[config.mk]
export PLATFORM = asap7
export DESIGN_NAME = move_key_encoder_flat
export DESIGN_NICKNAME = d
export VERILOG_FILES = /design/src/rtl/move_key_encoder_pkg.sv /design/src/rtl/move_key_encoder_if.sv /design/src/rtl/move_key_encoder_scan_prefix_fsm.sv /design/src/rtl/move_key_encoder.sv /design/src/flat_wrapper.sv
export SDC_FILE = /design/constraint.sdc
export NUM_CORES = 1
export LEC_CHECK = 0
export BUFFER_PORTS_ARGS = -buffer_cell BUFx2_ASAP7_75t_R
export CORE_ASPECT_RATIO = 0.6
export CORE_UTILIZATION = 30
export CORNER = BC
export CTS_CLUSTER_SIZE = 16
export DETAILED_ROUTE_END_ITERATION = 7
export GPL_TIMING_DRIVEN = 0
export PLACE_DENSITY = 0.44
export RECOVER_POWER = 100
export SYNTH_ARGS = -nofsm -noshare
export SYNTH_HDL_FRONTEND = slang
export SYNTH_HIERARCHICAL = 1
export SYNTH_MINIMUM_KEEP_SIZE = 0
export SYNTH_SLANG_ARGS = --single-unit
[constraint.sdc]
# times in ps, capacitances in fF
create_clock -name clk -period 280 [get_ports clk]
set_clock_uncertainty 10 [all_clocks]
set_input_delay 70 -clock clk [delete_from_list [all_inputs] [get_ports clk]]
set_output_delay 70 -clock clk [all_outputs]
set_load 2 [all_outputs]
[src/rtl/move_key_encoder_pkg.sv]
// rtl/move_key_encoder_pkg.sv - scan-code constants, prefix states and key map for move_key_encoder
package move_key_pkg;

  typedef enum logic [1:0] {
    ST_IDLE    = 2'd0,
    ST_EXT     = 2'd1,
    ST_BRK     = 2'd2,
    ST_EXT_BRK = 2'd3
  } prefix_state_e;

  localparam logic [7:0] SC_EXT        = 8'hE0;
  localparam logic [7:0] SC_BRK        = 8'hF0;
  localparam logic [7:0] SC_W          = 8'h1D;
  localparam logic [7:0] SC_A          = 8'h1C;
  localparam logic [7:0] SC_S          = 8'h1B;
  localparam logic [7:0] SC_D          = 8'h23;
  localparam logic [7:0] SC_P          = 8'h4D;
  localparam logic [7:0] SC_ENTER      = 8'h5A;
  localparam logic [7:0] SC_ARR_UP     = 8'h75;
  localparam logic [7:0] SC_ARR_DOWN   = 8'h72;
  localparam logic [7:0] SC_ARR_LEFT   = 8'h6B;
  localparam logic [7:0] SC_ARR_RIGHT  = 8'h74;

  localparam int MV_RIGHT = 0;
  localparam int MV_LEFT  = 1;
  localparam int MV_DOWN  = 2;
  localparam int MV_UP    = 3;

  // Held bitmap: [3:0] WASD keys, [7:4] arrow keys, both ordered by MV_* index.
  localparam int ARR_OFS = 4;

  // One-hot position of a tracked direction key in the held bitmap; zero when
  // the code (or its extended flag) does not belong to a tracked key.
  function automatic logic [7:0] key_onehot(input logic [7:0] key, input logic ext);
    logic [7:0] oh;
    oh = '0;
    if (!ext) begin
      case (key)
        SC_D:    oh[MV_RIGHT] = 1'b1;
        SC_A:    oh[MV_LEFT]  = 1'b1;
        SC_S:    oh[MV_DOWN]  = 1'b1;
        SC_W:    oh[MV_UP]    = 1'b1;
        default: oh = '0;
      endcase
    end else begin
      case (key)
        SC_ARR_RIGHT: oh[ARR_OFS+MV_RIGHT] = 1'b1;
        SC_ARR_LEFT:  oh[ARR_OFS+MV_LEFT]  = 1'b1;
        SC_ARR_DOWN:  oh[ARR_OFS+MV_DOWN]  = 1'b1;
        SC_ARR_UP:    oh[ARR_OFS+MV_UP]    = 1'b1;
        default:      oh = '0;
      endcase
    end
    return oh;
  endfunction

endpackage

[src/rtl/move_key_encoder_if.sv]
// rtl/move_key_encoder_if.sv - scan-code input and movement/control outputs of move_key_encoder
interface move_key_encoder_if;
  logic       code_valid;
  logic [7:0] code;
  logic [3:0] move_opr;
  logic       pause;
  logic       start_pulse;

  modport master (
    output code_valid,
    output code,
    input  move_opr,
    input  pause,
    input  start_pulse
  );

  modport slave (
    input  code_valid,
    input  code,
    output move_opr,
    output pause,
    output start_pulse
  );
endinterface

[src/rtl/move_key_encoder_scan_prefix_fsm.sv]
// rtl/move_key_encoder_scan_prefix_fsm.sv - E0/F0 prefix tracker with abandon timeout
module scan_prefix_fsm
  import move_key_pkg::*;
#(
  parameter int PREFIX_TIMEOUT = 100000
) (
  input  logic       clk,
  input  logic       rst,
  input  logic       code_valid,
  input  logic [7:0] code,
  output logic       make_stb,
  output logic       brk_stb,
  output logic       ext,
  output logic [7:0] key
);

  localparam int              CW       = $clog2(PREFIX_TIMEOUT);
  localparam logic [CW-1:0]   CNT_LAST = CW'(PREFIX_TIMEOUT - 1);

  prefix_state_e state;
  logic [CW-1:0] cnt;
  logic          is_prefix;

  assign is_prefix = (code == SC_EXT) || (code == SC_BRK);

  // Prefix state and timeout counter; an arriving byte always beats an expiring timeout.
  always_ff @(posedge clk) begin
    if (rst) begin
      state <= ST_IDLE;
      cnt   <= '0;
    end else if (code_valid) begin
      cnt <= '0;
      case (state)
        ST_IDLE: begin
          if (code == SC_EXT)      state <= ST_EXT;
          else if (code == SC_BRK) state <= ST_BRK;
          else                     state <= ST_IDLE;
        end
        ST_EXT: begin
          if (code == SC_BRK)      state <= ST_EXT_BRK;
          else if (code == SC_EXT) state <= ST_EXT;
          else                     state <= ST_IDLE;
        end
        ST_BRK: begin
          if (code == SC_EXT)      state <= ST_EXT_BRK;
          else if (code == SC_BRK) state <= ST_BRK;
          else                     state <= ST_IDLE;
        end
        default: begin
          if (is_prefix) state <= ST_EXT_BRK;
          else           state <= ST_IDLE;
        end
      endcase
    end else if (state != ST_IDLE) begin
      if (cnt == CNT_LAST) begin
        state <= ST_IDLE;
        cnt   <= '0;
      end else begin
        cnt <= cnt + CW'(1);
      end
    end else begin
      cnt <= '0;
    end
  end

  // Final-byte decode in the current prefix state, so the top can register the result
  // in the same cycle the byte is sampled.
  always_comb begin
    make_stb = 1'b0;
    brk_stb  = 1'b0;
    ext      = 1'b0;
    key      = code;
    if (code_valid && !is_prefix) begin
      case (state)
        ST_IDLE: make_stb = 1'b1;
        ST_EXT: begin
          make_stb = 1'b1;
          ext      = 1'b1;
        end
        ST_BRK: brk_stb = 1'b1;
        default: begin
          brk_stb = 1'b1;
          ext     = 1'b1;
        end
      endcase
    end
  end

endmodule

[src/rtl/move_key_encoder.sv]
// rtl/move_key_encoder.sv - PS/2 scan codes to held move_opr, pause toggle and start pulse
module move_key_encoder
  import move_key_pkg::*;
#(
  parameter int PREFIX_TIMEOUT = 100000
) (
  input  logic                 clk,
  input  logic                 rst,
  move_key_encoder_if.slave    kb
);

  logic       make_stb;
  logic       brk_stb;
  logic       ext;
  logic [7:0] key;

  logic [7:0] held;
  logic [7:0] held_next;
  logic [7:0] hit;
  logic       p_held;
  logic       ent_held;
  logic       is_p;
  logic       is_ent;

  scan_prefix_fsm #(
    .PREFIX_TIMEOUT(PREFIX_TIMEOUT)
  ) u_prefix (
    .clk        (clk),
    .rst        (rst),
    .code_valid (kb.code_valid),
    .code       (kb.code),
    .make_stb   (make_stb),
    .brk_stb    (brk_stb),
    .ext        (ext),
    .key        (key)
  );

  assign is_p   = (key == SC_P)     && !ext;
  assign is_ent = (key == SC_ENTER) && !ext;

  // Next held bitmap: make sets the key's bit, break clears it, untracked keys change nothing.
  always_comb begin
    hit       = key_onehot(key, ext);
    held_next = held;
    if (make_stb)     held_next = held | hit;
    else if (brk_stb) held_next = held & ~hit;
  end

  // Registered outputs and held flags; P and Enter act only on a fresh press.
  always_ff @(posedge clk) begin
    if (rst) begin
      held           <= '0;
      p_held         <= 1'b0;
      ent_held       <= 1'b0;
      kb.move_opr    <= '0;
      kb.pause       <= 1'b0;
      kb.start_pulse <= 1'b0;
    end else begin
      held           <= held_next;
      kb.move_opr    <= held_next[3:0] | held_next[7:4];
      kb.start_pulse <= make_stb && is_ent && !ent_held;
      if (make_stb && is_p && !p_held) kb.pause <= ~kb.pause;
      if (is_p) begin
        if (make_stb)     p_held <= 1'b1;
        else if (brk_stb) p_held <= 1'b0;
      end
      if (is_ent) begin
        if (make_stb)     ent_held <= 1'b1;
        else if (brk_stb) ent_held <= 1'b0;
      end
    end
  end

endmodule
[src/flat_wrapper.sv]
// flat-port wrapper written by rule: the top's interface ports become plain ports
module move_key_encoder_flat import move_key_pkg::*;
#(
  parameter int PREFIX_TIMEOUT = 100000
)
  (clk, rst, kb_code_valid, kb_code, kb_move_opr, kb_pause, kb_start_pulse);
  move_key_encoder_if kb_i ();
  input  logic clk;
  input  logic rst;
  input wire logic [$bits(kb_i.code_valid)-1:0] kb_code_valid;
  input wire logic [$bits(kb_i.code)-1:0] kb_code;
  output wire logic [$bits(kb_i.move_opr)-1:0] kb_move_opr;
  output wire logic [$bits(kb_i.pause)-1:0] kb_pause;
  output wire logic [$bits(kb_i.start_pulse)-1:0] kb_start_pulse;
  assign kb_i.code_valid = kb_code_valid;
  assign kb_i.code = kb_code;
  assign kb_move_opr = kb_i.move_opr;
  assign kb_pause = kb_i.pause;
  assign kb_start_pulse = kb_i.start_pulse;
  move_key_encoder #(.PREFIX_TIMEOUT(PREFIX_TIMEOUT)) u_core (.clk(clk), .rst(rst), .kb(kb_i));
endmodule
After elaboration in Yosys (flattened, before gate mapping)
Cells that the tools add are included.
{ "word_totals": {"regBits": 35, "input_bits": 11, "wordCells": 82} }
{ "classes": {"addsub": 1, "eq_ne": 15, "mux": 29, "bitwise": 6, "n_reduce_logical": 23} }
{ "ops": {"columns": ["op", "n"], "rows": [
  ["8-bit by 7-bit == test with 1-bit output, second input constant", 6],
  ["8-bit by 5-bit == test with 1-bit output, second input constant", 3],
  ["8-bit two-way mux", 3],
  ["17-bit by 1-bit adder with 17-bit output, second input constant", 1],
  ["17-bit == test, second input constant", 1],
  ["1-bit two-way mux", 17],
  ["8-bit == test, second input constant", 2],
  ["2-bit two-way mux", 8],
  ["8-bit bitwise AND", 1],
  ["8-bit by 6-bit == test with 1-bit output, second input constant", 1],
  ["8-bit inverter", 1],
  ["8-bit bitwise OR", 1],
  ["2-bit nonzero test", 4],
  ["1-bit logical AND", 7],
  ["2-bit one-hot mux with 3 select lines", 1],
  ["2-bit AND reduction", 3],
  ["1-bit logical NOT", 4],
  ["4-bit bitwise OR", 1],
  ["2-bit OR reduction", 2],
  ["4-bit OR reduction", 1],
  ["2-bit by 1-bit == test with 1-bit output, second input constant", 1],
  ["2-bit == test, second input constant", 1],
  ["2-bit logical NOT", 1],
  ["1-bit inverter", 2],
  ["1-bit logical OR", 1]
]} }

Logic depth before layout (Yosys ltp)
Gate-level depths: netlist of the first run.
{ "depth": {"depth_word": 11, "ltp_mapped": 9, "mapped_depth_nobuf": 9} }

Cells and area by module
The synthesis of the first run kept the hierarchy.
{ "modules_own_cells": {"columns": ["mod", "instances", "cells_each", "area_each_um2", "seq_area_each_um2"], "rows": [
  ["scan_prefix_fsm", 1, 108, 14.099, 5.540],
  ["move_key_encoder", 1, 100, 12.553, 4.666]
]} }

Least setup slack after synthesis of the first run
No wires, ideal clock.
{ "synth_path": {"path_type": "input to register", "startpoint": "input port kb_code[0]", "endpoint": "register u_core/kb.pause (netlist name)", "setup_time_ps": 15.0, "t_arrival_ps": 249.0, "required_ps": 255.0, "slack_ps": 6.0, "path_stages": 9, "n_path_buf": 0, "path_cell_list": "OR3x1 OR4x1 NAND2x1 NOR2x1 INVx1 AND5x1 AND4x1 XNOR2x2 AND2x2"} }
{ "synth_via": {"elab_chain_cells": 9, "elab_cells_between_ends": 12} }
{ "synth_rtl": {"columns": ["element", "line_no", "source"], "rows": [
  ["from (decl)", "flat_wrapper.sv:11", "input wire logic [$bits(kb_i.code)-1:0] kb_code;"],
  ["8-bit == test", "move_key_encoder_scan_prefix_fsm.sv:24", "assign is_prefix = (code == SC_EXT) || (code == SC_BRK);"],
  ["1-bit logical OR (*)", "move_key_encoder_scan_prefix_fsm.sv:24", null],
  ["1-bit logical NOT (*)", "move_key_encoder_scan_prefix_fsm.sv:73", "if (code_valid && !is_prefix) begin"],
  ["1-bit logical AND (*)", "move_key_encoder_scan_prefix_fsm.sv:73", null],
  ["1-bit two-way mux (*)", "move_key_encoder_scan_prefix_fsm.sv:73", null],
  ["via u_core.ext", "move_key_encoder.sv:14", "logic ext;"],
  ["1-bit logical NOT (*)", "move_key_encoder.sv:38", "assign is_p = (key == SC_P) && !ext;"],
  ["1-bit logical AND (*)", "move_key_encoder.sv:38", null],
  ["1-bit logical AND (*) (2 in series)", "move_key_encoder.sv:62", "if (make_stb && is_p && !p_held) kb.pause <= ~kb.pause;"]
]} }
Mark *: on every way through the listed nets, which the timed path passes. The rest lies on a longest branch.
A chain may end at the register's enable or synchronous reset.

Final worst setup path of the first run
{ "layout_path": {"startpoint": "input port kb_code[0]", "endpoint": "register u_core/kb.move_opr[1] (netlist name)"} }
{ "layout_via": {"elab_chain_cells": 11, "elab_cells_between_ends": 19} }
{ "layout_rtl": {"columns": ["element", "line_no", "source"], "rows": [
  ["8-bit == test", "move_key_encoder_scan_prefix_fsm.sv:24", null],
  ["1-bit logical OR (*)", "move_key_encoder_scan_prefix_fsm.sv:24", null],
  ["1-bit logical NOT (*)", "move_key_encoder_scan_prefix_fsm.sv:73", null],
  ["1-bit logical AND (*)", "move_key_encoder_scan_prefix_fsm.sv:73", null],
  ["1-bit two-way mux (*)", "move_key_encoder_scan_prefix_fsm.sv:73", null],
  ["via u_core.ext", "move_key_encoder.sv:14", null],
  ["8-bit two-way mux (*)", "move_key_encoder_pkg.sv:37", "if (!ext) begin"],
  ["8-bit inverter", "move_key_encoder.sv:46", "else if (brk_stb) held_next = held & ~hit;"],
  ["8-bit bitwise AND", "move_key_encoder.sv:46", null],
  ["8-bit two-way mux", "move_key_encoder.sv:46", null],
  ["8-bit two-way mux (*)", "move_key_encoder.sv:45", "if (make_stb) held_next = held | hit;"],
  ["4-bit bitwise OR (*)", "move_key_encoder.sv:60", "kb.move_opr <= held_next[3:0] | held_next[7:4];"]
]} }
Marked as above.

==> metrics, run 1 <==
outcome finished, final reports clean; CP arrival 276 ps; Final period util 0.9131; Die Y 9.301 um; I/O pin cnt 17; gr ovfl total 0; routed vias 1786; vias in the first global route 1571; Clock Path Buffers 2; final antenna-violating net count 0; Seq/Total Area, Yosys 0.3829; Crit path depth 10; most frequent CP cell NAND2x1; Slew Viols, Final 0; Worst Path Required 301 ps; worst path cell trace BUFx2 > OR3x1 > OR4x1 > NAND2x1 > NOR2x1 > NOR3x1 > AND3x1 > AND4x1 > NAND2x1 > NAND3x1; mapped cell area 26.65 um2; Final Net Count 242; Hold WS 27.03 ps; Routed WL 494 um; Setup CP Type input pin to flip-flop; worst-margin pin slew 45.55 ps; RSZ-0062 raised after global routing false; ys async rst share 0; Slew Limit Headroom 0.8577; Pre-antenna DRT Iters 3; syn avg cell area 0.1281 um2; Layout area overhead 13.46%; Static Leak 18.45 nW; H-tree depth 2; Clock power frac 0.466; Flop pwr share 0.468; Residual DRC 0; MaxCap Viol Count 0; largest cells by area after synthesis DFFHQNx1 38%, NAND2x1 5.3%, AND3x1 4.9%, OAI21x1 4.4%, AND2x2 4.3%; die extent in x 14.17 um; Routability Congestion 0.5295; Min Clock Period, post-route 255.7 ps; multi-input logic area 13.66 um2; slowest CP cell OR4x1; worst ir drop on vdd 4.231 mV; fin area 30.24 um2; Min-Delay Path Class flip-flop to flip-flop; buffers plus inverters on the worst setup path 1; synth warn 34; number of fill cells 457; Root Driver BUFx4; WL per Instance 1.739 um; crit-path max cell delay 33 ps; CTS clock-pin slew for the worst setup and hold paths 17 ps; Switching Fraction 0.2137; FF-to-FF path depth 6; n_diodes 0; Initial DRC Count 35; Placed Instance Area 29.34 um2; Global Route Usage Sum 0.04823; Comb pwr share 0.066; Via density 6.289; Core Area 84.91 um2; max frequency 3.911 GHz; worst skew pair latency 42 ps; HPWL after DPL 378.1 um; row count 26; fraction of layout cells with a size suffix above 1 0.3405; number of synthesized register bits 35; # setup viols final 0; share of the synthesized area in the top cell type 0.3829; Die Area 131.8 um2; first-pass GRT wire length 780 um; TritonCTS Buffers 5; largest net degree at the start of global routing 12; Final Hold Fails 0; # hold bufs at CTS 0; TritonCTS clock tree built; hold path cells 1; Synth Net Count 219; post-synth top area cell DFFHQNx1; post-synthesis cell count 208; Initial Util 0.3139; Port Buffers 16; CP max FO 5; clock sink count 35; CP Launch Type input pin; Synth cell types 36; setup repair bufs after CTS 0; Crit path max-delay family simple AND/OR/NAND/NOR gates; total net switching power 0.00008652 W; PwrDens 13390 nW/um2; Setup crit end kind flip-flop; P_int 0.0003183 W; Synth Flop Type DFFHQNx1; area taken by flip-flops and latches 10.21 um2; Resized cells post-CTS 0
==> flip-flops by register name, summed over array words and instances, names as in the netlist <==
register,cells
u_core/kb.start_pulse,1
u_core/kb.move_opr,4
u_core/ent_held,1
u_core/u_prefix/state,2
u_core/held,8
u_core/u_prefix/cnt,17
u_core/kb.pause,1
u_core/p_held,1
==> cell usage in the layout (no fill, tap or decap), types with 5 or more instances in the layout <==
cell type	count
DFFHQNx1	35
BUFx2	32
INVx1	26
NAND2x1	16
AND3x1	15
AND2x2	13
AND4x1	11
OAI21x1	10
OR4x1	8
AO21x1	6
OR3x1	6
BUFx4	5
NOR2x1	5
OA211x2	5
==> metal layers <==
metal / vias to the layer above / track usage / routed length (um)
M1: 761 / - / -
M2: 964 / 0.1434 / 285
M3: 48 / 0.05800 / 165
M4: 13 / 0.02167 / 30
M5: 0 / 0.01861 / 13
M6: 0 / 0 / 0
M7: - / 0 / 0
==> power groups by stage <==
stage                     clock (W)  combinational, W  sequential [W]
after floorplan                   0         0.0000203        0.000196
after global placement            0         0.0000275        0.000196
after detailed placement          0         0.0000274        0.000196
after CTS                  0.000192         0.0000275        0.000189
after global routing       0.000197         0.0000283        0.000189
final                      0.000189         0.0000269        0.000189
==> worst register-to-register path, delay by kind of cell (launching register included) <==
| family | cells | stage delay, ps |
|---|---|---|
| compound gates | 1 | 15 |
| buf+inv | 2 | 55 |
| flops | 1 | 50 |
| simple gates | 3 | 98 |
==> final timing paths <==
path / start / endpoint / slack (ps)
max: kb_code[0] / u_core/kb.move_opr[1]$_SDFF_PP0_ / 24
min: u_core/ent_held$_SDFFE_PP0P_ / u_core/kb.start_pulse$_SDFF_PP0_ / 27
max reg2reg: u_core/u_prefix/cnt[0]$_SDFF_PP0_ / u_core/u_prefix/cnt[16]$_SDFF_PP0_ / 46
min reg2reg: u_core/ent_held$_SDFFE_PP0P_ / u_core/kb.start_pulse$_SDFF_PP0_ / 27
==> cells by family (layout without fill, tap and decap cells) <==
| group | after synthesis | count (layout) | synth area share |
|---|---|---|---|
| XOR/XNOR | 5 | 5 | 0.03009 |
| AO/OA/AOI/OAI | 33 | 33 | 0.1504 |
| flip-flops | 35 | 35 | 0.3829 |
| AND/OR/NAND/NOR | 92 | 92 | 0.3364 |
| buffers and inverters | 43 | 67 | 0.1001 |
==> area by class of cell <==
cell class,count,area share
clock buffer,8,0.04147
inverter,27,0.03954
buffer,16,0.04098
tap,52,0.05014
timing repair buffer,16,0.03857
sequential,35,0.3375
multi-input combinational,130,0.4518
==> per-stage QoR <==
stage               total power, W  instances  worst slack (ps)  TNS (ps)    util
finish                   0.0004048        284             24.33         0  0.3561
global route             0.0004147        284             18.70         0  0.3561
CTS                      0.0004086        284             25.68         0  0.3602
detailed placement       0.0002237        276            -20.06    -96.78  0.3455
global placement         0.0002238        276            -21.59    -110.0  0.3455
floorplan                0.0002165        208             5.984         0       -
==> cell usage after synthesis, types with 5 or more instances <==
cell type   n
OA211x2     5
OR3x1       6
AND3x1     15
NAND2x1    16
AND4x1     11
AND2x2     13
OR4x1       7
INVx1      26
OAI21x1    10
AO21x1      6
BUFx2      11
NOR2x1      5
DFFHQNx1   35
Power figures use the tool's default switching activity.
==> run 2: changes to the inputs <==
ABC_AREA = 1   (was unset)
PLACE_DENSITY = 0.43   (was 0.44)
==> run 2 against run 1 <==
Clock power shrank 31%. Hold slack gained 7.7 ps. Global-route usage shrank 0.33 points. Non-clock buffer count grew 1. Routed wire length grew 16%. Register-to-register slack gained 20 ps. Area after synthesis grew 33%. Maximum frequency grew 3.9%.
==> metrics, run 2 <==
# hold bufs at CTS 0; Layout area overhead 9.695%; fraction of layout cells with a size suffix above 1 0.2500; Switching Fraction 0.2504; mapped cell area 35.49 um2; worst-margin pin slew 56.62 ps; M2 wire length 342 um; RSZ-0062 raised after global routing false; Synth Net Count 303; synth warn 34; M3 Routed Length 181 um; routed length on M4 28 um; TritonCTS Buffers 5; P_int 0.0002651 W; worst setup path end u_core/kb.move_opr[3]$_SDFF_PP0_; Static Leak 22.66 nW; reg2reg setup slack 66 ps; WL per Instance 1.519 um; Port Buffers 16; Routed WL 571 um; Die Y 10.43 um; Slew Viols, Final 0; CTS clock-pin slew for the worst setup and hold paths 16 ps; TritonCTS clock tree built; worst ir drop on vdd 2.262 mV; total net switching power 0.00008858 W; CP startpoint kb_code[7]; Clock Path Buffers 2; first-pass GRT wire length 925 um; hold path cells 2; CP Launch Type input pin; reg-to-reg endpoint u_core/u_prefix/cnt[3]$_SDFF_PP0_; Comb pwr share 0.100; Final period util 0.8791; Seq/Total Area, Yosys 0.2876; Min-Delay Path Class flip-flop to flip-flop; MaxCap Viol Count 0; row count 30; I/O pin cnt 17; PwrDens 9087 nW/um2; worst skew pair latency 42 ps; most frequent cells after synthesis 52 x INVx1, 43 x NOR2x1, 37 x NAND2x1; FF-to-FF path depth 6; post-synthesis cell count 292; max frequency 4.063 GHz; Residual DRC 0; setup repair bufs after CTS 0; Resized cells post-CTS 0; Synth Flop Type DFFHQNx1; cell total after placement 368; Root Driver BUFx4; largest cells by area after synthesis DFFHQNx1 29%, NOR2x1 11%, NAND2x1 9.1%, NAND3x1 7.7%, AOI21x1 6.9%; Via density 5.548; Slew Limit Headroom 0.8231; die extent in x 16.04 um; syn avg cell area 0.1215 um2; Worst Path Required 303 ps; vias in the first global route 1879; Crit Reg-Reg Startpoint u_core/u_prefix/cnt[0]$_SDFF_PP0_; Final Hold Fails 0; Synth cell types 31; # setup viols final 0; Hold WS 34.76 ps; Global Route Usage Sum 0.04491; Die Area 167.2 um2; final antenna-violating net count 0; H-tree depth 2; Min Clock Period, post-route 246.1 ps; commonest non-fill, non-tap cell in the layout INVx1; n_diodes 0; HPWL after DPL 473.8 um; post-synth top area cell DFFHQNx1; number of synthesized register bits 35; Setup CP Type input pin to flip-flop; Core Area 113.3 um2; Flop pwr share 0.532; Setup crit end kind flip-flop; cell with the most instances after synthesis INVx1; gr ovfl total 0; Clock power frac 0.368; Final Net Count 326; largest net degree at the start of global routing 11; Routability Congestion 0.5363; Setup TNS 0 ps; CP arrival 269 ps; outcome finished, final reports clean; CP max FO 5; share of the synthesized area in the top cell type 0.2876; Initial Util 0.3133; Initial DRC Count 17; most frequent cells in the layout 54 x INVx1, 43 x NOR2x1, 37 x NAND2x1; final std cells w/o fill 376; routed vias 2086; largest registers u_core/u_prefix/cnt: 17 flops, u_core/held: 8 flops, u_core/kb.move_opr: 4 flops; Top reg by flops u_core/u_prefix/cnt; max reg flops 17; clock sink count 35; ys async rst share 0; Pre-antenna DRT Iters 2
-- run 2: cell count changes after synthesis, moves of 9 or more --
| cell | delta |
|---|---|
| NOR2x1 | +38 |
| INVx1 | +26 |
| NAND2x1 | +21 |
| AOI21x1 | +17 |
| NAND3x1 | +15 |
| AND3x1 | -13 |
| NOR3x1 | +11 |
| AND4x1 | -9 |
-- run 2: worst max-delay path, stage by stage --
cell	delay [ps]
BUFx2	12
AND3x1	15
NAND3x1	18
NAND2x1	18
NOR2x1	9
BUFx2	23
INVx1	23
NAND3x2	28
NOR2x2	13
AOI21x1	11
OAI21x1	13
NAND2x2	12
-- run 2: worst min-delay path by stage --
stage / from / to / slack, ps
floorplan: u_core/ent_held$_SDFFE_PP0P_ / u_core/kb.start_pulse$_SDFF_PP0_ / 32
global placement: u_core/ent_held$_SDFFE_PP0P_ / u_core/kb.start_pulse$_SDFF_PP0_ / 34
detailed placement: u_core/p_held$_SDFFE_PP0P_ / u_core/p_held$_SDFFE_PP0P_ / 34
CTS: kb_code[4] / u_core/u_prefix/state[1]$_SDFFE_PP0P_ / 35
global route: kb_code[4] / u_core/u_prefix/state[1]$_SDFFE_PP0P_ / 35
finish: u_core/ent_held$_SDFFE_PP0P_ / u_core/kb.start_pulse$_SDFF_PP0_ / 35
-- run 2: power groups by stage --
stage	Sequential, W	Clock [W]	Combinational, W
2_1_floorplan	0.000195	0	0.0000287
3_3_place_gp	0.000195	0	0.0000356
3_5_place_dp	0.000195	0	0.0000356
4_1_cts	0.000188	0.000135	0.0000356
5_1_grt	0.000188	0.000140	0.0000372
6_report	0.000188	0.000130	0.0000353
-- run 2: area by class of cell --
class	instances	area, um2
multi-input combinational	180	20.51
sequential	35	10.21
timing repair buffer	16	1.166
inverter	60	2.785
clock buffer	8	0.8165
fill	582	74.36
buffer	17	1.691
tap	60	1.750
-- run 2: logic make-up (layout without fill, tap and decap cells) --
group                     after synthesis  count (layout)  synth area share
buffers and inverters                  77             101            0.1306
and+or+nand+nor                       142             142            0.4560
DFF                                    35              35            0.2876
xor gates and xnor gates                3               3           0.01356
AOI/OAI and AO/OA                      35              35            0.1122
-- run 2: layer usage --
layer | GRT usage | share of wire | up-vias
M1 | - | - | 923
M2 | 0.1362 | 0.60 | 1103
M3 | 0.05361 | 0.32 | 44
M4 | 0.01996 | 0.049 | 16
M5 | 0.01343 | 0.032 | 0
M6 | 0 | 0 | 0
M7 | 0 | 0 | -
-- run 2: metrics by stage --
step | setup WS (ps) | total power (W) | util | cell area, um2
finish | 33.86 | 0.0003537 | 0.3436 | 38.93
CTS | 53.36 | 0.0003583 | 0.3462 | 39.22
detailed placement | 4.501 | 0.0002306 | 0.3390 | 38.40
global placement | 4.991 | 0.0002306 | 0.3390 | 38.40
floorplan | 31.56 | 0.0002237 | - | 35.49
global route | 23.13 | 0.0003649 | 0.3436 | 38.93
==> run 3: changes to the inputs <==
BUFFER_PORTS_ARGS = unset   (was -buffer_cell BUFx2_ASAP7_75t_R)
DONT_BUFFER_PORTS = 1   (was unset)
PLACE_DENSITY = 0.42   (was 0.43)
==> run 3 against run 2 <==
Clock power grew 38%. Setup slack gained 12 ps. Power grew 12%. Register-to-register slack gained 3 ps. Non-clock buffer count shrank 16. Critical endpoint unchanged. Largest power group unchanged.
==> metrics, run 3 (synthesis results as in run 2) <==
Resized cells post-CTS 0; slowest CP cell INVx1; TritonCTS clock tree built; hold path cells 2; H-tree depth 2; fin util 0.3366; Top reg by flops u_core/u_prefix/cnt; WL per Instance 1.583 um; # setup viols final 0; worst-margin pin slew 58.57 ps; reg2reg setup slack 69 ps; Min-Delay Path Class input pin to flip-flop; Final Net Count 310; Initial Util 0.3133; M2 wire length 330 um; M3 Routed Length 186 um; # hold bufs at CTS 0; CP startpoint kb_code[7]; Port Buffers 0; Clock Path Buffers 2; Pwr Total 0.0003979 W; most frequent cells in the layout 54 x INVx1, 43 x NOR2x1, 37 x NAND2x1; FF-to-FF path depth 6; gr ovfl total 0; TritonCTS Buffers 5; largest registers u_core/u_prefix/cnt: 17 flops, u_core/held: 8 flops, u_core/kb.move_opr: 4 flops; Min Clock Period, post-route 233.9 ps; final antenna-violating net count 0; max reg flops 17; fraction of layout cells with a size suffix above 1 0.2100; max frequency 4.275 GHz; Die Y 10.43 um; die extent in x 16.04 um; Pre-antenna DRT Iters 2; Via density 5.622; CTS clock-pin slew for the worst setup and hold paths 17 ps; final std cells w/o fill 360; Crit path depth 11; routed length on M4 33 um; vias in the first global route 1876; Final period util 0.8355; clock sink count 35; Core Area 113.3 um2; fin area 38.13 um2; outcome finished, final reports clean; Initial DRC Count 14; Setup TNS 0 ps; n_diodes 0; commonest non-fill, non-tap cell in the layout INVx1; Slew Viols, Final 0; row count 30; buffers plus inverters on the worst setup path 2; Final Hold Fails 0; reg-to-reg endpoint u_core/u_prefix/cnt[3]$_SDFF_PP0_; Setup CP Type input pin to flip-flop; Crit Reg-Reg Startpoint u_core/u_prefix/cnt[0]$_SDFF_PP0_; CP Launch Type input pin; Global Route Usage Sum 0.04434; Layout area overhead 7.435%; PwrDens 10440 nW/um2; CP arrival 257 ps; cell total after placement 352; Residual DRC 0; MaxCap Viol Count 0; worst skew pair latency 43 ps; CP max FO 5; Worst Path Required 303 ps; worst setup path end u_core/kb.move_opr[3]$_SDFF_PP0_; first-pass GRT wire length 927 um; crit-path max cell delay 24 ps; Root Driver BUFx4; setup repair bufs after CTS 0; worst ir drop on vdd 2.868 mV; Static Leak 22.23 nW; HPWL after DPL 469.4 um; I/O pin cnt 17; largest net degree at the start of global routing 12; routed vias 2024; Routed WL 570 um; Placed Instance Area 37.24 um2; RSZ-0062 raised after global routing false; Setup crit end kind flip-flop; Die Area 167.2 um2; Slew Limit Headroom 0.8170; worst path cell trace AND3x1 > NAND3x1 > NAND2x1 > NOR2x1 > BUFx2 > INVx1 > NAND3x2 > NOR2x2 > AND2x4 > OAI21x1 > NAND2x2; Routability Congestion 0.5199; Crit path max-delay family simple AND/OR/NAND/NOR gates
run 3: cell count changes in the layout (fill, tap and decap cells not counted):
| cell | previous run | this run |
|---|---|---|
| BUFx24 | 0 | 1 |
| BUFx2 | 29 | 12 |
run 3: worst reg2reg max path, stage by stage (launching register included):
cell	delay, ps
DFFHQNx1	54
NOR2x2	17
NAND3x1	29
NOR2x1	19
AOI21x1	17
BUFx2	31
AND3x2	29
run 3: cell type report:
type	instances	area (um2)
tap	60	1.750
inverter	60	2.785
buffer	17	1.691
sequential	35	10.21
clock buffer	8	1.181
fill	557	75.16
multi-input combinational	180	20.51
run 3: where the power goes:
part           internal, W  switching, W  total [W]
logic            0.0000103     0.0000203  0.0000306
clock network     0.000107     0.0000722   0.000180
registers         0.000188  0.0000000721   0.000188
run 3: per-stage QoR:
step	setup WS [ps]	hold WS, ps
final	46.07	20.93
after global routing	37.60	19.32
after global placement	16.15	33.93
after detailed placement	16.35	34.07
after floorplan	31.56	31.97
after CTS	63.88	19.57
run 3: worst min-delay path by stage:
| stage | to | startpoint |
|---|---|---|
| 6_report | u_core/u_prefix/state[1]$_SDFFE_PP0P_ | kb_code[4] |
| 5_1_grt | u_core/u_prefix/state[1]$_SDFFE_PP0P_ | kb_code[4] |
| 4_1_cts | u_core/u_prefix/state[1]$_SDFFE_PP0P_ | kb_code[4] |
| 3_5_place_dp | u_core/kb.start_pulse$_SDFF_PP0_ | u_core/ent_held$_SDFFE_PP0P_ |
| 3_3_place_gp | u_core/kb.start_pulse$_SDFF_PP0_ | u_core/ent_held$_SDFFE_PP0P_ |
| 2_1_floorplan | u_core/kb.start_pulse$_SDFF_PP0_ | u_core/ent_held$_SDFFE_PP0P_ |
run 3: per-layer routing:
metal | share of wire | vias to the layer above | GRT usage
M7 | 0 | - | 0
M6 | 0 | 0 | 0
M5 | 0.033 | 0 | 0.01268
M4 | 0.058 | 19 | 0.02159
M3 | 0.33 | 47 | 0.05856
M2 | 0.58 | 1067 | 0.1269
M1 | - | 891 | -
